$ cat config.mk
export PLATFORM = ihp-sg13g2
export DESIGN_NAME = alu_issue_flat
export DESIGN_NICKNAME = d
export VERILOG_FILES = /design/src/rtl/alu_issue_if.sv /design/src/rtl/alu_issue.sv /design/src/flat_wrapper.sv
export SDC_FILE = /design/constraint.sdc
export NUM_CORES = 1
export LEC_CHECK = 0
export BUFFER_PORTS_ARGS = -buffer_cell sg13g2_buf_2
export CAP_MARGIN = 40
export CORE_UTILIZATION = 55
export CTS_CLUSTER_SIZE = 5
export DETAILED_ROUTE_END_ITERATION = 10
export PLACE_DENSITY = 0.85
export SLEW_MARGIN = 20
export SYNTH_ARGS = -nofsm -noshare
export SYNTH_HDL_FRONTEND = slang
export SYNTH_SLANG_ARGS = --single-unit
$ cat constraint.sdc
create_clock -name clk_i -period 2.45 [get_ports clk_i]
set_clock_uncertainty 0.2 [all_clocks]
set_input_delay 0 -clock clk_i [delete_from_list [all_inputs] [get_ports clk_i]]
set_output_delay 0 -clock clk_i [all_outputs]
set_load 0.01 [all_outputs]
$ cat src/rtl/alu_issue_if.sv
// Bundle of the decode-side and alu-side signals of the execute-stage issue unit.
// Handshake rule for both channels: a transfer happens on a rising clock edge where
// valid and ready are both high; valid and the payload must stay stable until it does,
// and ready never depends combinationally on valid.
interface alu_issue_if #(
  parameter int WIDTH = 64
);
  // decode -> issue
  logic             op_valid_i;
  logic             op_ready_o;
  logic [2:0]       op_i;
  logic [WIDTH-1:0] rs1_i;
  logic [WIDTH-1:0] rs2_i;
  logic [WIDTH-1:0] imm_i;
  logic             use_imm_i;
  // issue -> alu / writeback
  logic             issue_valid_o;
  logic             issue_ready_i;
  logic [WIDTH-1:0] inA_o;
  logic [WIDTH-1:0] inB_o;
  logic             cflag_o;
  logic             sum_en_o;
  logic             and_en_o;
  logic             alu_cflag_i;
  // status
  logic             carry_o;
  logic             err_o;

  // issue unit side
  modport slave (
    input  op_valid_i, op_i, rs1_i, rs2_i, imm_i, use_imm_i,
    input  issue_ready_i, alu_cflag_i,
    output op_ready_o, issue_valid_o, inA_o, inB_o, cflag_o, sum_en_o, and_en_o,
    output carry_o, err_o
  );

  // decode / alu / writeback side
  modport master (
    output op_valid_i, op_i, rs1_i, rs2_i, imm_i, use_imm_i,
    output issue_ready_i, alu_cflag_i,
    input  op_ready_o, issue_valid_o, inA_o, inB_o, cflag_o, sum_en_o, and_en_o,
    input  carry_o, err_o
  );
endinterface

$ cat src/rtl/alu_issue.sv
// Execute-stage operand issue unit: 2-entry in-order buffer of micro-ops, head decode
// onto the alu controls, and ownership of the architectural carry flag.
module alu_issue #(
  parameter int WIDTH = 64
) (
  input logic       clk_i,
  input logic       reset_i,
  alu_issue_if.slave bus
);

  typedef enum logic [2:0] {
    OP_ADD   = 3'b000,
    OP_SUB   = 3'b001,
    OP_ADDC  = 3'b010,
    OP_SUBC  = 3'b011,
    OP_AND   = 3'b100,
    OP_PASSB = 3'b101,
    OP_SETC  = 3'b110,
    OP_ILL   = 3'b111
  } op_e;

  // buffer storage: opcode, A source, B operand already muxed between rs2 and imm
  logic [2:0]       r_op [2];
  logic [WIDTH-1:0] r_a  [2];
  logic [WIDTH-1:0] r_b  [2];
  logic             r_rd_ptr;
  logic             r_wr_ptr;
  logic [1:0]       r_count;
  logic             r_carry;
  // set while a SETC/illegal head is spending its one cycle at the head
  logic             r_wait;

  logic             w_empty;
  logic             w_full;
  logic             w_accept;
  logic [WIDTH-1:0] w_b_sel;
  op_e              w_head_op;
  logic [WIDTH-1:0] w_head_a;
  logic [WIDTH-1:0] w_head_b;
  logic             w_special;
  logic             w_issue;
  logic             w_fire;
  logic             w_auto_retire;
  logic             w_retire;
  logic [WIDTH-1:0] w_in_a;
  logic [WIDTH-1:0] w_in_b;
  logic             w_cin;
  logic             w_sum_en;
  logic             w_and_en;

  assign w_empty   = (r_count == 2'd0);
  assign w_full    = (r_count == 2'd2);
  // ready comes only from the registered count, never from issue_ready_i
  assign w_accept  = bus.op_valid_i & ~w_full;
  assign w_b_sel   = bus.use_imm_i ? bus.imm_i : bus.rs2_i;

  assign w_head_op = op_e'(r_op[r_rd_ptr]);
  assign w_head_a  = r_a[r_rd_ptr];
  assign w_head_b  = r_b[r_rd_ptr];

  assign w_special     = ~w_empty & ((w_head_op == OP_SETC) | (w_head_op == OP_ILL));
  assign w_issue       = ~w_empty & ~w_special;
  assign w_fire        = w_issue & bus.issue_ready_i;
  assign w_auto_retire = w_special & r_wait;
  assign w_retire      = w_fire | w_auto_retire;

  // buffer write/read pointers and occupancy
  always_ff @(posedge clk_i or negedge reset_i) begin
    if (!reset_i) begin
      for (int i = 0; i < 2; i++) begin
        r_op[i] <= 3'b000;
        r_a[i]  <= '0;
        r_b[i]  <= '0;
      end
      r_wr_ptr <= 1'b0;
      r_rd_ptr <= 1'b0;
      r_count  <= 2'd0;
    end else begin
      if (w_accept) begin
        r_op[r_wr_ptr] <= bus.op_i;
        r_a[r_wr_ptr]  <= bus.rs1_i;
        r_b[r_wr_ptr]  <= w_b_sel;
        r_wr_ptr       <= ~r_wr_ptr;
      end
      if (w_retire) begin
        r_rd_ptr <= ~r_rd_ptr;
      end
      case ({w_accept, w_retire})
        2'b10:   r_count <= r_count + 2'd1;
        2'b01:   r_count <= r_count - 2'd1;
        default: r_count <= r_count;
      endcase
    end
  end

  // SETC/illegal heads sit at the head for one cycle, then retire on their own
  always_ff @(posedge clk_i or negedge reset_i) begin
    if (!reset_i) begin
      r_wait <= 1'b0;
    end else begin
      r_wait <= w_special & ~w_retire;
    end
  end

  // architectural carry: SETC forces it, arithmetic ops take the alu carry-out
  always_ff @(posedge clk_i or negedge reset_i) begin
    if (!reset_i) begin
      r_carry <= 1'b0;
    end else if (w_auto_retire && (w_head_op == OP_SETC)) begin
      r_carry <= 1'b1;
    end else if (w_fire && !w_head_op[2]) begin
      r_carry <= bus.alu_cflag_i;
    end
  end

  // head decode onto alu controls; everything quiet when no issuable head
  always_comb begin
    w_in_a   = '0;
    w_in_b   = '0;
    w_cin    = 1'b0;
    w_sum_en = 1'b0;
    w_and_en = 1'b0;
    if (w_issue) begin
      case (w_head_op)
        OP_ADD:   begin w_in_a = w_head_a; w_in_b = w_head_b;                    w_sum_en = 1'b1; end
        OP_SUB:   begin w_in_a = w_head_a; w_in_b = ~w_head_b; w_cin = 1'b1;     w_sum_en = 1'b1; end
        OP_ADDC:  begin w_in_a = w_head_a; w_in_b = w_head_b;  w_cin = r_carry;  w_sum_en = 1'b1; end
        OP_SUBC:  begin w_in_a = w_head_a; w_in_b = ~w_head_b; w_cin = r_carry;  w_sum_en = 1'b1; end
        OP_AND:   begin w_in_a = w_head_a; w_in_b = w_head_b;                    w_and_en = 1'b1; end
        OP_PASSB: begin w_in_a = '1;       w_in_b = w_head_b;                    w_and_en = 1'b1; end
        default:  begin end
      endcase
    end
  end

  assign bus.op_ready_o    = ~w_full;
  assign bus.issue_valid_o = w_issue;
  assign bus.inA_o         = w_in_a;
  assign bus.inB_o         = w_in_b;
  assign bus.cflag_o       = w_cin;
  assign bus.sum_en_o      = w_sum_en;
  assign bus.and_en_o      = w_and_en;
  assign bus.carry_o       = r_carry;
  assign bus.err_o         = w_auto_retire & (w_head_op == OP_ILL);

endmodule

$ cat src/flat_wrapper.sv
// flat-port wrapper written by rule: the top's interface ports become plain ports
module alu_issue_flat 
#(
  parameter int WIDTH = 64
)
  (clk_i, reset_i, bus_op_valid_i, bus_op_i, bus_rs1_i, bus_rs2_i, bus_imm_i, bus_use_imm_i, bus_issue_ready_i, bus_alu_cflag_i, bus_op_ready_o, bus_issue_valid_o, bus_inA_o, bus_inB_o, bus_cflag_o, bus_sum_en_o, bus_and_en_o, bus_carry_o, bus_err_o);
  alu_issue_if #(.WIDTH(WIDTH)) bus_i ();
  input logic clk_i;
  input logic reset_i;
  input wire logic [$bits(bus_i.op_valid_i)-1:0] bus_op_valid_i;
  input wire logic [$bits(bus_i.op_i)-1:0] bus_op_i;
  input wire logic [$bits(bus_i.rs1_i)-1:0] bus_rs1_i;
  input wire logic [$bits(bus_i.rs2_i)-1:0] bus_rs2_i;
  input wire logic [$bits(bus_i.imm_i)-1:0] bus_imm_i;
  input wire logic [$bits(bus_i.use_imm_i)-1:0] bus_use_imm_i;
  input wire logic [$bits(bus_i.issue_ready_i)-1:0] bus_issue_ready_i;
  input wire logic [$bits(bus_i.alu_cflag_i)-1:0] bus_alu_cflag_i;
  output wire logic [$bits(bus_i.op_ready_o)-1:0] bus_op_ready_o;
  output wire logic [$bits(bus_i.issue_valid_o)-1:0] bus_issue_valid_o;
  output wire logic [$bits(bus_i.inA_o)-1:0] bus_inA_o;
  output wire logic [$bits(bus_i.inB_o)-1:0] bus_inB_o;
  output wire logic [$bits(bus_i.cflag_o)-1:0] bus_cflag_o;
  output wire logic [$bits(bus_i.sum_en_o)-1:0] bus_sum_en_o;
  output wire logic [$bits(bus_i.and_en_o)-1:0] bus_and_en_o;
  output wire logic [$bits(bus_i.carry_o)-1:0] bus_carry_o;
  output wire logic [$bits(bus_i.err_o)-1:0] bus_err_o;
  assign bus_i.op_valid_i = bus_op_valid_i;
  assign bus_i.op_i = bus_op_i;
  assign bus_i.rs1_i = bus_rs1_i;
  assign bus_i.rs2_i = bus_rs2_i;
  assign bus_i.imm_i = bus_imm_i;
  assign bus_i.use_imm_i = bus_use_imm_i;
  assign bus_i.issue_ready_i = bus_issue_ready_i;
  assign bus_i.alu_cflag_i = bus_alu_cflag_i;
  assign bus_op_ready_o = bus_i.op_ready_o;
  assign bus_issue_valid_o = bus_i.issue_valid_o;
  assign bus_inA_o = bus_i.inA_o;
  assign bus_inB_o = bus_i.inB_o;
  assign bus_cflag_o = bus_i.cflag_o;
  assign bus_sum_en_o = bus_i.sum_en_o;
  assign bus_and_en_o = bus_i.and_en_o;
  assign bus_carry_o = bus_i.carry_o;
  assign bus_err_o = bus_i.err_o;
  alu_issue #(.WIDTH(WIDTH)) u_core (.clk_i(clk_i), .reset_i(reset_i), .bus(bus_i));
endmodule
==> metrics.txt, run 1 <==
grt ovf 0; min-delay src bus_rs1_i[7]; Final min period 2.29 ns; vias per cell 6.38; crit path from u_core.r_rd_ptr; synthesized instance count 1333; 1st-iter DRT viols 1205; Max Clk Rate 437 MHz; crit-path max FO 8; post-synthesis xor/xnor area fraction 3.75%; Slowest cell on crit path o21ai_1; crit path buf inv count 4; vias in the first global route 13200; Die Ht 251 um; Num CTS Buffers 63; CTS Sinks 268; crit path capture type output pin; Seq cells post-synth 268; max-fanout violation count 0; Tcrit/Tclk final 93.3%; full die area 62800 um2; mux cell area share after synthesis 14.3%; max_slew headroom 73.6%; clk root buf buf_8; CP Cell Sequence buf_2 > o21ai_1 > buf_2 > buf_1 > xnor2_1 > nor2_1 > buf_2; Slew @ Worst Pin 0.662 ns; syn avg cell area 19.2 um2; diodes inserted 0; VDD IR max 7.15 mV; most used cell, CP buf_2; CP Data Arrival Time 2.09 ns; pwr/cell area 688 nW/um2; Routed WL per cell 32.2 um; CTS tree built; Mapped Nets 1534; Total Routing Usage GR 13.4%; share of post-route cells with drive strength above 1 20.5%; Yosys cell types 29; register clock-pin slew on the reported worst setup and hold paths 0.02 ns; Hold Vio Cnt, Final 0; critical path class flip-flop to output pin; CP top delay family buffers and inverters; initial antenna violation count 0; Routed Antenna Nets 0; DIE WIDTH 251 um; CP Launch Type flip-flop; RSZ-0062 raised after global routing false; simple-gate area share of the yosys netlist 11.2%; Total Power 23.6 mW; vias 13000; CP required 2.25 ns; Final #Nets 2233; H-tree depth 3; worst reg-to-reg setup slack 0.64 ns; Ports 336; largest family of logic cells by synthesized area multiplexers; CTS Buffer Depth 3; outcome complete, no violations; std cell rows 56; LEAKAGE 1090 nW; num tapcells 0; First-pass DRT Iterations 5; largest net degree at the start of global routing 9; Yosys warning count 1; Core ar. 45500 um2; TNS Setup 0 ns; clock latency on the worst-skew pair 0.32 ns; post-synthesis sequential area ratio 51.4%; R2R Path Start u_core.r_count[0]; Initial Util 56.2%; GPL Wtd Cong 0.605; global-route wire length before repair 98.7 mm; drt drc 0; Slew Viols, Final 0; total routed wirelength 65.4 mm; Compound-Gate Fraction of Synth Area 11.7%; Crit path largest cell delay 0.54 ns; area growth from synthesis to layout 34.0%; post-synthesis cell area 25600 um2; post-DP HPWL 42.2 mm; type of the worst min-delay path input pin to flip-flop; final setup violation count 0; maxcap violations 0; PortBufs 335
## cells in the final DEF, fill, tap and decap left out
cell type	netlist	routed
buf_2	15	345
dfrbpq_1	268	268
mux2_1	202	202
buf_1	18	202
dlygate4sd3_1	0	199
o21ai_1	197	197
nand2_1	132	132
a21oi_1	129	129
nand2b_1	67	67
nor2b_1	66	66
xnor2_1	65	65
nor2_1	65	65
buf_16	4	56
buf_8	41	9
nand3b_1	6	6
nand3_1	4	4
inv_1	4	4
and2_1	2	2
nor3_1	2	2
buf_4	36	2
nor2_2	1	1
nand2b_2	1	1
nand2_2	1	1
or3_1	1	1
a21o_1	1	1
a22oi_1	1	1
nand4_1	1	1
and3_1	1	1
or4_1	1	1
xor2_1	1	1
inv_2	0	1
## synthesized netlist by cell type
master      n  share of area (%)
nand2b_1   67                2.4
nor2_2      1              0.043
dfrbpq_1  268                 51
nand4_1     1              0.043
xnor2_1    65                3.7
nand2_1   132                3.7
and2_1      2              0.071
nand2b_2    1              0.057
mux2_1    202                 14
a21o_1      1              0.050
nor2_1     65                1.8
o21ai_1   197                7.0
inv_1       4              0.085
or3_1       1              0.050
xor2_1      1              0.057
nand3b_1    6               0.30
nand2_2     1              0.043
nor2b_1    66                2.3
buf_2      15               0.53
a21oi_1   129                4.6
buf_1      18               0.51
buf_4      36                2.0
nor3_1      2              0.071
a22oi_1     1              0.042
buf_16      4               0.71
buf_8      41                3.8
and3_1      1              0.050
or4_1       1              0.057
nand3_1     4               0.14
## worst reg2reg max path, stage delays in order (launching register included)
cell and delay, ns:
dfrbpq_1 0.21, nand2b_1 0.19, nand3_1 0.10, buf_1 0.16
buf_1 0.17, buf_1 0.24, buf_1 0.22, mux2_1 0.20
## cell families after synthesis
| group | Yosys count |
|---|---|
| and+or+nand+nor | 351 |
| xor gates and xnor gates | 66 |
| buffers and inverters | 118 |
| DFF | 268 |
| AOI/OAI and AO/OA | 328 |
| muxes | 202 |
## per-layer routing
layer	vias to the layer above	routed length (um)	GRT usage, %
Metal3	615	27500	19.7
Metal4	2	4290	1.11
Metal5	-	4	0
Metal2	6196	33700	34.5
Metal1	6160	-	-
## area by class of cell
cell class                      instances  area [um2]
Clock buffer                           65        2750
Clock inverter                          1        7.26
Fill cell                            1590       11300
Inverter                                4        21.8
Multi-Input combinational cell        947       10500
Sequential cell                       268       13100
Timing Repair Buffer                  748        7870
## sequential cells by signal, summed over array words and instances, names as in the netlist
name                flops
u_core.bus.carry_o      1
u_core.r_wait           1
u_core.r_wr_ptr         1
u_core.r_count          2
u_core.r_a            128
u_core.r_op             6
u_core.r_rd_ptr         1
u_core.r_b            128
## what timing repair did
action	CTS	global route
endpoints found under the hold margin	286	0
setup buffers	0	0
setup endpoints to repair	0	2
hold buffers	199	0
resized for setup	0	1
## path summary, 6_finish.rpt
| check | endpoint | depth (start not counted) |
|---|---|---|
| max | bus_inB_o[50] | 7 |
| min | u_core.r_a[7] | 3 |
| max reg2reg | u_core.r_a[56] | 7 |
| min reg2reg | u_core.r_wait | 1 |
| max in group asynchronous | u_core.r_a[54] | 6 |
| min in group asynchronous | u_core.r_b[64] | 3 |
## metrics by stage
stage	utilization [%]	std cells	worst slack (ns)	hold slack, ns	area (um2)
after floorplan	-	1333	1.25	-0.103	25600
after global placement	62.1	1768	0.550	0.000633	28300
after detailed placement	62.1	1768	0.480	0.00305	28300
after CTS	75.3	2033	0.141	0.0138	34300
after global routing	75.3	2033	0.00698	0.0187	34300
final	75.3	2033	0.164	0.0466	34300
## where the power goes
part | internal [mW] | total [mW] | switching [mW]
clock network | 3.56 | 5.08 | 1.52
registers | 8.80 | 9.60 | 0.796
logic | 4.16 | 8.88 | 4.72
No activity file was read; power rests on OpenSTA's default activity.
==> run 2, diff against run 1 <==
--- a/config.mk
+++ b/config.mk
@@ -7,10 +7,11 @@
 export LEC_CHECK = 0
 export BUFFER_PORTS_ARGS = -buffer_cell sg13g2_buf_2
 export CAP_MARGIN = 40
-export CORE_UTILIZATION = 55
+export CORE_UTILIZATION = 30
+export CTS_BUF_LIST = sg13g2_buf_8
 export CTS_CLUSTER_SIZE = 5
 export DETAILED_ROUTE_END_ITERATION = 10
-export PLACE_DENSITY = 0.85
+export PLACE_DENSITY = 0.52
 export SLEW_MARGIN = 20
 export SYNTH_ARGS = -nofsm -noshare
 export SYNTH_HDL_FRONTEND = slang
==> run 2 against run 1 <==
First-iteration DRC count is 61% lower. Sequential cell count unchanged. Non-clock buffer count up 6. Clock power is 37% lower. Largest power group unchanged. Via count fell by 10%. Clock-buffer cell count unchanged. Hold slack gained 0.0086 ns. Largest cell class unchanged. Final cell count up 0.30%. Highest routed layer is now Metal4. Routed wire length fell by 8.9%. Sequential share of layout area rose by 1.3 points.
==> metrics.txt, run 2 (synthesis results as in run 1) <==
Tcrit/Tclk final 88.7% (was 93.3%); Final min period 2.17 ns (was 2.29 ns); pwr/cell area 642 nW/um2 (was 688 nW/um2); outcome complete, no violations (unchanged); maxcap violations 0 (unchanged); std cell rows 76 (was 56); clock latency on the worst-skew pair 0.31 ns (was 0.32 ns); H-tree depth 3 (unchanged); max-fanout violation count 0 (unchanged); Ports 336 (unchanged); vias in the first global route 12800 (was 13200); Final #Nets 2239 (was 2233); global-route wire length before repair 89.3 mm (was 98.7 mm); max_slew headroom 75.6% (was 73.6%); TNS Setup 0 ns (unchanged); First-pass DRT Iterations 4 (was 5); hold slack final 0.0552 ns (was 0.0466 ns); PortBufs 335 (unchanged); grt ovf 0 (unchanged); Metal3 wire len 30.1 mm (was 27.5 mm); Max Clk Rate 460 MHz (was 437 MHz); crit path buf inv count 5 (was 4); Layout fillers 5144 (was 1590); most frequent cells in the layout 347 x buf_2, 268 x dfrbpq_1, 202 x mux2_1, 202 x buf_1, 199 x dlygate4sd3_1 (was 345 x buf_2, 268 x dfrbpq_1, 202 x mux2_1, 202 x buf_1, 199 x dlygate4sd3_1); RSZ-0062 raised after global routing false (unchanged); full die area 107000 um2 (was 62800 um2); most used cell, CP buf_1 (was buf_2); Crit path largest cell delay 0.24 ns (was 0.54 ns); vias 11700 (was 13000); Routed WL per cell 29.2 um (was 32.2 um); DR WL Metal4 558 um (was 4.29 mm); CP top delay family buffers and inverters (unchanged); CTS Buffer Depth 3 (unchanged); most common cell after layout, fill and taps aside buf_2 (unchanged); Routed Antenna Nets 0 (unchanged); VDD IR max 12.8 mV (was 7.15 mV); Die Ht 327 um (was 251 um); crit path capture type output pin (unchanged); diodes inserted 0 (unchanged); drt drc 0 (unchanged); num tapcells 0 (unchanged); 1st-iter DRT viols 469 (was 1205); Slew @ Worst Pin 0.611 ns (was 0.662 ns); worst slack, placed 0.426 ns (was 0.480 ns); CTS tree built (unchanged); CP Data Arrival Time 1.97 ns (was 2.09 ns); clk root buf buf_8 (unchanged); critical path class flip-flop to output pin (unchanged); largest net degree at the start of global routing 9 (unchanged); final setup violation count 0 (unchanged); CP required 2.25 ns (about the same); crit-path max FO 8 (unchanged); type of the worst min-delay path input pin to flip-flop (unchanged); vias per cell 5.73 (was 6.38); CP Launch Type flip-flop (unchanged); area growth from synthesis to layout 29.6% (was 34.0%); GPL Wtd Cong 0.591 (was 0.605); share of post-route cells with drive strength above 1 20.7% (was 20.5%); total routed wirelength 59.6 mm (was 65.4 mm); Slowest cell on crit path dfrbpq_1 (was o21ai_1); Largest regs u_core.r_a x128, u_core.r_b x128, u_core.r_op x6 (unchanged); Total Power 21.3 mW (was 23.6 mW); CP Cell Sequence buf_1 > buf_1 > buf_1 > buf_2 > mux2_1 > xnor2_1 > nor2_1 > buf_2 (was buf_2 > o21ai_1 > buf_2 > buf_1 > xnor2_1 > nor2_1 > buf_2); wl on Metal2 28.9 mm (was 33.7 mm); Core ar. 83700 um2 (was 45500 um2); initial antenna violation count 0 (unchanged); Total Routing Usage GR 7.10% (was 13.4%); Num CTS Buffers 63 (unchanged); LEAKAGE 3410 nW (was 1090 nW); Slew Viols, Final 0 (unchanged); post-DP HPWL 46.1 mm (was 42.2 mm); Initial Util 30.5% (was 56.2%); Hold Vio Cnt, Final 0 (unchanged); register clock-pin slew on the reported worst setup and hold paths 0.03 ns (was 0.02 ns); DIE WIDTH 327 um (was 251 um); CTS Sinks 268 (unchanged); fin worst setup slack 0.276 ns (was 0.164 ns); post-CTS setup buffers 0 (unchanged)
-- run 2: routing by layer --
metal	part of all wire (%)	vias to the layer above	track usage, %
Metal1	-	6165	-
Metal2	49	5422	15.6
Metal3	51	93	12.9
Metal4	0.94	0	0
Metal5	0	-	0
-- run 2: metrics by stage --
step | instances | instance area [um2] | utilization (%)
floorplan | 1333 | 25600 | -
global placement | 1774 | 28300 | 33.9
detailed placement | 1774 | 28300 | 33.9
CTS | 2039 | 33100 | 39.6
global route | 2039 | 33100 | 39.6
finish | 2039 | 33100 | 39.6
-- run 2: power breakdown --
part,switching (mW),internal [mW]
clock network,1.26,1.94
logic,4.38,4.21
registers,0.683,8.79
-- run 2: timing repair --
| action | CTS | global route |
|---|---|---|
| hold buffers | 199 | 0 |
| endpoints found under the hold margin | 283 | 0 |
| endpoints found under the setup margin | 0 | 1 |
| gates resized for setup | 0 | 1 |
-- run 2: area by class of cell --
| type | count | area [um2] | share of cell area [%] |
|---|---|---|---|
| Sequential cell | 268 | 13100 | 39.6 |
| Multi-Input combinational cell | 947 | 10500 | 31.6 |
| Timing Repair Buffer | 754 | 7970 | 24.0 |
| Clock buffer | 65 | 1530 | 4.63 |
| Inverter | 4 | 21.8 | 0.0657 |
| Clock inverter | 1 | 7.26 | 0.0219 |
-- run 2: path summary, 6_finish.rpt --
check / end / start / cells after the start / slack (ns)
max: bus_inB_o[60] / u_core.r_rd_ptr / 8 / 0.28
min in group asynchronous: u_core.r_b[45] / reset_i / 2 / 0.15
min reg2reg: u_core.r_wait / u_core.r_wait / 1 / 0.06
min: u_core.r_a[114] / bus_rs1_i[50] / 3 / 0.06
max in group asynchronous: u_core.r_b[66] / reset_i / 6 / 1.07
max reg2reg: u_core.r_a[47] / u_core.r_count[0] / 6 / 0.51
-- run 2: tightest hold or removal path, cell delays in order --
cell           delay (ns)
dlygate4sd3_1        0.34
buf_2                0.08
mux2_1               0.09
==> run 3, diff against run 2 <==
--- a/config.mk
+++ b/config.mk
@@ -5,13 +5,14 @@
 export SDC_FILE = /design/constraint.sdc
 export NUM_CORES = 1
 export LEC_CHECK = 0
+export ABC_AREA = 1
 export BUFFER_PORTS_ARGS = -buffer_cell sg13g2_buf_2
 export CAP_MARGIN = 40
-export CORE_UTILIZATION = 30
+export CORE_UTILIZATION = 60
 export CTS_BUF_LIST = sg13g2_buf_8
 export CTS_CLUSTER_SIZE = 5
 export DETAILED_ROUTE_END_ITERATION = 10
-export PLACE_DENSITY = 0.52
+export PLACE_DENSITY = 0.91
 export SLEW_MARGIN = 20
 export SYNTH_ARGS = -nofsm -noshare
 export SYNTH_HDL_FRONTEND = slang
==> run 3 against run 2 <==
Clock power about the same. Cell area grew 1.1%. Global-route usage up 9.8 points. Fmax down 6.0%. Highest routed layer is now Metal5. Synthesized cell count is 16% higher. Routed wire length increased by 29%. Non-clock buffer count is 13 higher. Synthesized area about the same. Final cell count rose by 11%.
==> metrics.txt, run 3 <==
H-tree depth 3 (unchanged); type of the worst min-delay path input pin to flip-flop (unchanged); First-pass DRT Iterations 5 (was 4); Core ar. 42000 um2 (was 83700 um2); Largest regs u_core.r_a x128, u_core.r_b x128, u_core.r_op x6 (unchanged); most common cell after layout, fill and taps aside buf_2 (unchanged); path length in cells of the critical path 10 (was 8); crit path capture type output pin (unchanged); crit path buf inv count 6 (was 5); largest net degree at the start of global routing 9 (unchanged); most area-consuming cells after synthesis dfrbpq_1 51%, a21oi_1 9.4%, o21ai_1 9.2%, mux2_1 9.1%, nand2_1 3.9% (was dfrbpq_1 51%, mux2_1 14%, o21ai_1 7.0%, a21oi_1 4.6%, buf_8 3.8%); Final #Nets 2460 (was 2239); area growth from synthesis to layout 31.0% (was 29.6%); max_slew headroom 79.5% (was 75.6%); Initial Util 60.9% (was 30.5%); post-synthesis cell area 25600 um2 (about the same); TNS Setup 0 ns (unchanged); Worst R2R End u_core.r_b[47] (was u_core.r_a[47]); vias 15600 (was 11700); global-route wire length before repair 114 mm (was 89.3 mm); Metal3 wire len 29.5 mm (was 30.1 mm); pwr/cell area 697 nW/um2 (was 642 nW/um2); CTS tree built (unchanged); R2R Path Start u_core.r_count[0] (unchanged); Routed Antenna Nets 0 (unchanged); CP required 2.25 ns (about the same); CP top delay family buffers and inverters (unchanged); 1st-iter DRT viols 1871 (was 469); Yosys cell types 23 (was 29); synthesized instance count 1548 (was 1333); WHS Path Cells 4 (was 3); clock latency on the worst-skew pair 0.29 ns (was 0.31 ns); CTS Buffer Depth 3 (unchanged); CP Launch Type flip-flop (unchanged); post-DP HPWL 44.9 mm (was 46.1 mm); CTS Sinks 268 (unchanged); Final min period 2.31 ns (was 2.17 ns); crit-path max FO 8 (unchanged); min-delay src bus_rs1_i[48] (was bus_rs1_i[50]); PortBufs 335 (unchanged); diodes inserted 0 (unchanged); Synth Flop Type dfrbpq_1 (unchanged); Die Ht 241 um (was 327 um); register clock-pin slew on the reported worst setup and hold paths 0.03 ns (about the same); CP Cell Sequence buf_2 > buf_1 > buf_1 > buf_1 > buf_1 > nand2_1 > o21ai_1 > o21ai_1 > a21oi_1 > buf_2 (was buf_1 > buf_1 > buf_1 > buf_2 > mux2_1 > xnor2_1 > nor2_1 > buf_2); Total Routing Usage GR 16.9% (was 7.10%); Crit path largest cell delay 0.25 ns (was 0.24 ns); CP Data Arrival Time 2.11 ns (was 1.97 ns); Routed WL per cell 34.0 um (was 29.2 um); DIE WIDTH 241 um (was 327 um); outcome complete, no violations (unchanged); worst reg-to-reg setup slack 0.39 ns (was 0.51 ns); DR WL Metal4 10.0 mm (was 558 um); share of post-route cells with drive strength above 1 19.7% (was 20.7%); Hold EP u_core.r_a[112] (was u_core.r_a[114]); vias per cell 6.89 (was 5.73); most frequent cells in the layout 356 x buf_2, 268 x dfrbpq_1, 265 x a21oi_1, 258 x o21ai_1, 203 x buf_1 (was 347 x buf_2, 268 x dfrbpq_1, 202 x mux2_1, 202 x buf_1, 199 x dlygate4sd3_1); max-fanout violation count 0 (unchanged); initial antenna violation count 0 (unchanged); clk root buf buf_8 (unchanged); grt ovf 0 (unchanged); hold slack final 0.0762 ns (was 0.0552 ns); most common cell in the synthesized netlist dfrbpq_1 (unchanged); Num CTS Buffers 63 (unchanged); Slowest cell on crit path dfrbpq_1 (unchanged); VDD IR max 14.7 mV (was 12.8 mV); Tcrit/Tclk final 94.4% (was 88.7%); num tapcells 0 (unchanged); syn avg cell area 16.5 um2 (was 19.2 um2); most used cell, CP buf_1 (unchanged); Yosys top cell by area dfrbpq_1 (unchanged); std cell rows 54 (was 76); Mapped Nets 1749 (was 1534); total routed wirelength 76.8 mm (was 59.6 mm); Ports 336 (unchanged); GPL Wtd Cong 0.586 (was 0.591); final setup violation count 0 (unchanged); FF-to-FF path depth 9 (was 6); post-synthesis sequential area ratio 51.3% (was 51.4%); critical path class flip-flop to output pin (unchanged); RSZ-0062 raised after global routing false (unchanged); wl on Metal2 37.2 mm (was 28.9 mm); full die area 58300 um2 (was 107000 um2); LEAKAGE 890 nW (was 3410 nW); Slew Viols, Final 0 (unchanged); Slew @ Worst Pin 0.514 ns (was 0.611 ns); post-synth top area share 51.3% (was 51.4%); Max Clk Rate 432 MHz (was 460 MHz); Yosys warning count 1 (unchanged); Seq cells post-synth 268 (unchanged); drt drc 0 (unchanged); Synth top cells by count 268 x dfrbpq_1, 265 x a21oi_1, 258 x o21ai_1, 137 x nand2_1, 137 x nor2_1 (was 268 x dfrbpq_1, 202 x mux2_1, 197 x o21ai_1, 132 x nand2_1, 129 x a21oi_1); Hold Vio Cnt, Final 0 (unchanged); maxcap violations 0 (unchanged); vias in the first global route 14700 (was 12800)
[run 3: cell count changes after synthesis, moves of 5 or more]
| cell | change |
|---|---|
| buf_2 | +11 |
| buf_1 | +18 |
| inv_1 | +131 |
| a21oi_1 | +136 |
| xnor2_1 | -63 |
| nor2b_1 | -63 |
| nand2_1 | +5 |
| nand2_2 | +9 |
| nand3b_1 | -6 |
| o21ai_1 | +61 |
| nor2_1 | +72 |
| mux2_1 | -74 |
| buf_4 | -18 |
[run 3: worst max-delay path by stage]
stage | startpoint | to | slack [ns]
floorplan | u_core.r_count[0] | u_core.r_b[100] | 1.23
global placement | u_core.r_count[0] | u_core.r_b[51] | 0.52
detailed placement | u_core.r_count[0] | u_core.r_b[44] | 0.51
CTS | u_core.r_rd_ptr | bus_inB_o[4] | 0.21
global route | u_core.r_rd_ptr | bus_inB_o[23] | 0.01
finish | u_core.r_rd_ptr | bus_inB_o[2] | 0.14
[run 3: metal layers]
metal   vias to the layer above  GRT usage, %  share of wire (%)
Metal3                     1372          22.3                 38
Metal1                     6796             -                  -
Metal2                     7380          44.4                 48
Metal5                        -             0               0.16
Metal4                       32          3.62                 13
[run 3: power by group]
| group | switching, mW | internal, mW |
|---|---|---|
| combinational | 6.49 | 4.05 |
| clock | 1.27 | 1.94 |
| sequential | 0.799 | 8.81 |
| total | 8.56 | 14.8 |
[run 3: worst register-to-register path, delay by kind of cell (launching register included)]
kind | cells | stage delay (ns)
AO/OA/AOI/OAI | 1 | 0.06
buffers and inverters | 4 | 0.75
flip-flops | 1 | 0.23
AND/OR/NAND/NOR | 4 | 0.68
[run 3: cell type report]
cell class                 instances  area (um2)
clock buffer                      65        1530
inverter                         140         775
sequential                       268       13100
timing repair buffer             767        8120
fill                            1336        8520
multi-input combinational       1019        9950
clock inverter                     1        7.26
[run 3: metrics by stage]
step / std cells / worst slack (ns) / total power [mW] / area [um2] / util (%)
after detailed placement: 1992 / 0.514 / 18.7 / 28700 / 68.2
after global routing: 2260 / 0.0135 / 24.4 / 33500 / 79.7
after floorplan: 1548 / 1.23 / 15.4 / 25600 / -
final: 2260 / 0.138 / 23.4 / 33500 / 79.7
after CTS: 2260 / 0.215 / 22.2 / 33500 / 79.7
after global placement: 1992 / 0.521 / 18.3 / 28700 / 68.2
[run 3: logic make-up (layout without fill, tap and decap cells)]
kind of cell              count (synthesis)  after routing  synth area share, %
AOI/OAI and AO/OA                       524            524                 18.6
and+or+nand+nor                         364            364                 11.0
muxes                                   128            128                 9.08
buffers and inverters                   261            973                 9.77
xor gates and xnor gates                  3              3                0.170
DFF                                     268            268                 51.3
[run 3: repair_timing]
item / in CTS / in global routing
endpoints found under the setup margin: 0 / 15
endpoints found under the hold margin: 275 / 0
setup buffers: 0 / 0
gates resized for setup: 0 / 9
hold buffers: 202 / 0
